### config.mk
export PLATFORM = ihp-sg13g2
export DESIGN_NAME = shift_sequencer
export DESIGN_NICKNAME = d
export VERILOG_FILES = /design/src/rtl/logic_processor_pkg.sv /design/src/rtl/shift_register.sv /design/src/rtl/shift_sequencer.sv
export SDC_FILE = /design/constraint.sdc
export NUM_CORES = 1
export LEC_CHECK = 0
export ABC_AREA = 1
export BUFFER_PORTS_ARGS = -buffer_cell sg13g2_buf_1
export CORE_MARGIN = 24
export CORE_UTILIZATION = 57
export CTS_CLUSTER_SIZE = 6
export DETAILED_ROUTE_END_ITERATION = 8
export HOLD_SLACK_MARGIN = 0.06
export PLACE_DENSITY = 0.89
export SYNTH_ARGS = -nofsm -noshare
export SYNTH_HDL_FRONTEND = slang
export SYNTH_SLANG_ARGS = --single-unit
### constraint.sdc
create_clock -name clk -period 1.6 [get_ports clk]
set_input_delay 0.24 -clock clk [delete_from_list [all_inputs] [get_ports clk]]
set_output_delay 0.24 -clock clk [all_outputs]
set_load 0.02 [all_outputs]
### src/rtl/logic_processor_pkg.sv
// Shared types and defaults for the bit-serial operand sequencer.
package logic_processor_pkg;

  localparam int DEFAULT_WIDTH = 8;

  typedef enum logic [1:0] {
    ST_IDLE  = 2'd0,
    ST_SHIFT = 2'd1,
    ST_HOLD  = 2'd2
  } seq_state_t;

  // Shift counter is sized to hold WIDTH itself so it never wraps mid-operation.
  function automatic int cnt_width(input int width);
    return $clog2(width) + 1;
  endfunction

endpackage

### src/rtl/shift_register.sv
// Operand register: parallel load or serial-in right shift (MSB fed from i_serial_in).
module shift_register
  import logic_processor_pkg::*;
#(
  parameter int WIDTH = DEFAULT_WIDTH
) (
  input  logic             clk,
  input  logic             reset_n,
  input  logic             i_load,
  input  logic             i_shift,
  input  logic [WIDTH-1:0] i_din,
  input  logic             i_serial_in,
  output logic [WIDTH-1:0] o_q
);

  logic [WIDTH-1:0] r_q;

  always_ff @(posedge clk or negedge reset_n) begin
    if (!reset_n) begin
      r_q <= '0;
    end else if (i_load) begin
      r_q <= i_din;
    end else if (i_shift) begin
      r_q <= {i_serial_in, r_q[WIDTH-1:1]};
    end
  end

  assign o_q = r_q;

endmodule

### src/rtl/shift_sequencer.sv
// Runs one WIDTH-step bit-serial operation over registers A and B per execute request.
//
//   state | meaning
//   IDLE  | waiting; legal loads accepted while execute is low
//   SHIFT | shifting A and B right once per cycle, WIDTH times
//   HOLD  | operation finished; done pulses on entry, waits for execute to drop
module shift_sequencer
  import logic_processor_pkg::*;
#(
  parameter int WIDTH = DEFAULT_WIDTH
) (
  input  logic             clk,
  input  logic             reset_n,
  input  logic             execute,
  input  logic             load_a,
  input  logic             load_b,
  input  logic [WIDTH-1:0] din,
  input  logic             a_serial_in,
  input  logic             b_serial_in,
  output logic             a_bit,
  output logic             b_bit,
  output logic [WIDTH-1:0] a_reg,
  output logic [WIDTH-1:0] b_reg,
  output logic             busy,
  output logic             done
);

  localparam int CNT_W = cnt_width(WIDTH);
  localparam logic [CNT_W-1:0] LAST_CNT = CNT_W'(WIDTH - 1);

  seq_state_t       r_state;
  logic [CNT_W-1:0] r_cnt;
  logic             r_busy;
  logic             r_done;

  logic             w_idle_load;
  logic             w_load_a;
  logic             w_load_b;
  logic             w_shift;
  logic [WIDTH-1:0] w_a_q;
  logic [WIDTH-1:0] w_b_q;

  // execute in IDLE wins over any load presented in the same cycle.
  assign w_idle_load = (r_state == ST_IDLE) && !execute;
  assign w_load_a    = w_idle_load && load_a;
  assign w_load_b    = w_idle_load && load_b;
  assign w_shift     = (r_state == ST_SHIFT);

  shift_register #(
    .WIDTH (WIDTH)
  ) u_reg_a (
    .clk         (clk),
    .reset_n     (reset_n),
    .i_load      (w_load_a),
    .i_shift     (w_shift),
    .i_din       (din),
    .i_serial_in (a_serial_in),
    .o_q         (w_a_q)
  );

  shift_register #(
    .WIDTH (WIDTH)
  ) u_reg_b (
    .clk         (clk),
    .reset_n     (reset_n),
    .i_load      (w_load_b),
    .i_shift     (w_shift),
    .i_din       (din),
    .i_serial_in (b_serial_in),
    .o_q         (w_b_q)
  );

  always_ff @(posedge clk or negedge reset_n) begin
    if (!reset_n) begin
      r_state <= ST_IDLE;
      r_cnt   <= '0;
      r_busy  <= 1'b0;
      r_done  <= 1'b0;
    end else begin
      r_done <= 1'b0;
      case (r_state)
        ST_IDLE: begin
          if (execute) begin
            r_state <= ST_SHIFT;
            r_cnt   <= '0;
            r_busy  <= 1'b1;
          end
        end
        ST_SHIFT: begin
          r_cnt <= r_cnt + 1'b1;
          if (r_cnt == LAST_CNT) begin
            r_state <= ST_HOLD;
            r_busy  <= 1'b0;
            r_done  <= 1'b1;
          end
        end
        ST_HOLD: begin
          if (!execute) begin
            r_state <= ST_IDLE;
          end
        end
        default: begin
          r_state <= ST_IDLE;
          r_busy  <= 1'b0;
        end
      endcase
    end
  end

  assign a_reg = w_a_q;
  assign b_reg = w_b_q;
  assign a_bit = w_a_q[0];
  assign b_bit = w_b_q[0];
  assign busy  = r_busy;
  assign done  = r_done;

endmodule
==> impl_metrics.csv <==
group,metric,value,unit
cells_and_area,finalNetCount,199,
placed_design,placedCellCount,177,
critical_path,critPathArrivalTime,1210,ps
placed_design,io_buffers,34,
hold_path,worst_hold_path.num_cells,3,
routing,vias,1011,
yosys,avgSynthCellArea,16.9,um2
global_route,antenna_found_initial,0,
critical_path,timing.rr.end,"u_reg_b.o_q[4]$_DFFE_PN0P_",
global_route,vias_in_the_first_global_route,1035,
clocking,cts-root-buf,"sg13g2_buf_2",
placed_design,place.gp.congestion,0.505,
pwr,p_leak,95.2,nW
cells_and_area,drive_gt1_share,16.5,%
cells_and_area,area.growth.synth_to_final,7.81,%
clocking,tritoncts.num_buffers,5,
yosys,postSynthCellCount,139,
global_route,first_pass_grt_wire_length,6.67,mm
placed_design,dp.final_hpwl,3.58,mm
critical_path,wp_data_required,1680,ps
clocking,cts.clk_slew.worst_paths,60,ps
critical_path,crit_path_start_kind,"register",
sta,final.period_utilization,70.8,%
clocking,total_setup_buffers_inserted_after_cts,0,
hold_path,hp-start,"din[3]",
floorplan,fp.dieH,112,um
yosys,synth.net_count,154,
clocking,clock_path_buffers,2,
job,drv_cap,0,
placed_design,placement.cell_area,0.00248,mm2
yosys,synth.yosys.seq_area_share,50.1,%
sta,worst-slew-pin-transition,261,ps
routing,detail_route_antenna_nets,0,
routing,drt-vias-per-instance,5.55,
cells_and_area,fin_area,0.00253,mm2
sta,final_critical_delay_including_setup_and_external_delays,1130,ps
pwr,pwr_density_cell,952,mW/mm2
critical_path,rr_startpoint,"r_state[0]$_DFFE_PN0P_",
cells_and_area,fillerInstances,202,
hold_path,worstHoldPathType,"in -> reg",
cells_and_area,layout_commonest_cell,"sg13g2_buf_1",
clocking,tritoncts,"done",
critical_path,setup.worst_path.end_class,"register",
global_route,remaining_global_route_overflow,0,
sta,final_max_slew_viol_count,0,
floorplan,boundaryPins,35,
outcome,status,"finished clean",
floorplan,rows,16,
cells_and_area,fin_cells,182,
critical_path,critical_path_peak_fanout,8,
pwr,ir_worst_vdd,11.9,mV
routing,detailedRoute.firstIterationViolations,35,
floorplan,die_area,0.0126,mm2
floorplan,tap-cell-count,0,
floorplan,die-width,112,um
clocking,htreeDepth,2,
critical_path,criticalPathCategory,"reg -> reg",
sta,drv_fanout,0,
global_route,globalRouteTotalUtil,5.02,%
hold_path,holdPathEnd,"u_reg_a.o_q[3]$_DFFE_PN0P_",
clocking,postCtsHoldBufs,0,
sta,final-setup-viol-count,0,
yosys,synth_cell_type_count,18,
cells_and_area,final_core_utilization,65.5,%
clocking,cts_repair_resize_count,0,
sta,final_hold_viol_count,0,
floorplan,initial_util,60.8,%
critical_path,worst-r2r-cell-count,5,
sta,worst_rel_slew_slack,89.6,%
routing,drc,0,
routing,initial_drt_pass_iterations,4,
sta,rsz_0062_raised_after_global_routing,"no",
clocking,cts.sinks,24,
clocking,insertion_delay,200,ps
sta,timing.clock.skew,7.82,ps
cells_and_area,antenna-diode-count,0,
routing,overall_routed_net_length,4.25,mm
floorplan,core_area,0.00386,mm2
yosys,post_synthesis_register_bit_count,24,
sta,finalSetupTns,0,ps
global_route,grt_max_degree,9,
critical_path,rrSetupSlack,470,ps
yosys,netlist_area,0.00235,mm2
yosys,ys_warn_count,1,
cells_and_area,most_frequent_cells_in_the_layout,"46 x sg13g2_buf_1, 24 x sg13g2_dfrbpq_1, 18 x sg13g2_nand2_1, 17 x sg13g2_nor2b_1, 16 x sg13g2_a21oi_1",
sta,fmax,883,MHz
routing,drt-wirelength-per-cell,23.3,um
[through the flow]
step           power [mW]  hold slack (ps)  setup WS [ps]
2_1_floorplan        2.07              265            853
3_3_place_gp         2.20              271            482
3_5_place_dp         2.25              291            411
4_1_cts              2.43              223            474
5_1_grt              2.57              216            370
6_report             2.41              233            468
[per-layer routing]
layer / track usage [%] / share of wire (%) / vias up / wire, um
Metal2: 13.8 / 58 / 440 / 2480
Metal1: - / - / 552 / -
Metal3: 6.99 / 40 / 19 / 1710
Metal4: 0.153 / 1.3 / 0 / 56
Metal5: 0 / 0 / - / 0
[worst max-delay path by stage]
stage | to | startpoint | slack (ps)
2_1_floorplan | u_reg_a.o_q[3]$_DFFE_PN0P_ | execute | 850
3_3_place_gp | u_reg_b.o_q[3]$_DFFE_PN0P_ | execute | 480
3_5_place_dp | u_reg_b.o_q[4]$_DFFE_PN0P_ | execute | 410
4_1_cts | u_reg_b.o_q[4]$_DFFE_PN0P_ | r_state[1]$_DFFE_PN0P_ | 470
5_1_grt | u_reg_b.o_q[4]$_DFFE_PN0P_ | r_state[0]$_DFFE_PN0P_ | 370
6_report | u_reg_b.o_q[4]$_DFFE_PN0P_ | r_state[0]$_DFFE_PN0P_ | 470
[critical path, cell delays in order (launching register included)]
cell and delay, ps:
sg13g2_dfrbpq_1 220, sg13g2_nor2_2 110, sg13g2_nand3_1 250, sg13g2_buf_2 210, sg13g2_buf_1 140, sg13g2_a21oi_2 80
[registers in the layout (all words and copies together) (netlist names)]
name	cells
u_reg_a.o_q	8
u_reg_b.o_q	8
r_cnt	4
r_state	2
busy	1
done	1
[cell usage after synthesis]
cell type	count	area share [%]
sg13g2_o21ai_1	1	0.39
sg13g2_buf_1	2	0.62
sg13g2_nand2b_1	2	0.77
sg13g2_dfrbpq_1	24	50
sg13g2_nor2_1	9	2.8
sg13g2_buf_8	3	3.0
sg13g2_a21oi_2	12	7.4
sg13g2_a22oi_1	1	0.46
sg13g2_buf_16	2	3.9
sg13g2_a21oi_1	16	6.2
sg13g2_nand2_1	18	5.6
sg13g2_nand2_2	1	0.46
sg13g2_inv_2	2	0.62
sg13g2_buf_4	2	1.2
sg13g2_nor2_2	9	4.2
sg13g2_nor2b_1	17	6.6
sg13g2_nand3_1	10	3.9
sg13g2_inv_1	8	1.9
[power breakdown]
part,switching (mW),total (mW),internal [mW]
registers,0.127,1.33,1.20
clock network,0.117,0.179,0.0625
logic,0.537,0.901,0.364
total,0.781,2.41,1.63
[kinds of logic after synthesis]
family | Yosys count | synth area share, %
buf+inv | 19 | 11.2
flops | 24 | 50.1
compound gates | 30 | 14.5
simple gates | 66 | 24.2
[area by class of cell]
| class | count | area, um2 | area share (%) |
|---|---|---|---|
| sequential | 24 | 1180 | 46.5 |
| multi-input combinational | 96 | 907 | 35.9 |
| timing repair buffer | 47 | 343 | 13.6 |
| inverter | 10 | 58.1 | 2.30 |
| clock buffer | 5 | 45.4 | 1.79 |
Note: power is estimated with default switching activity, not from simulation.
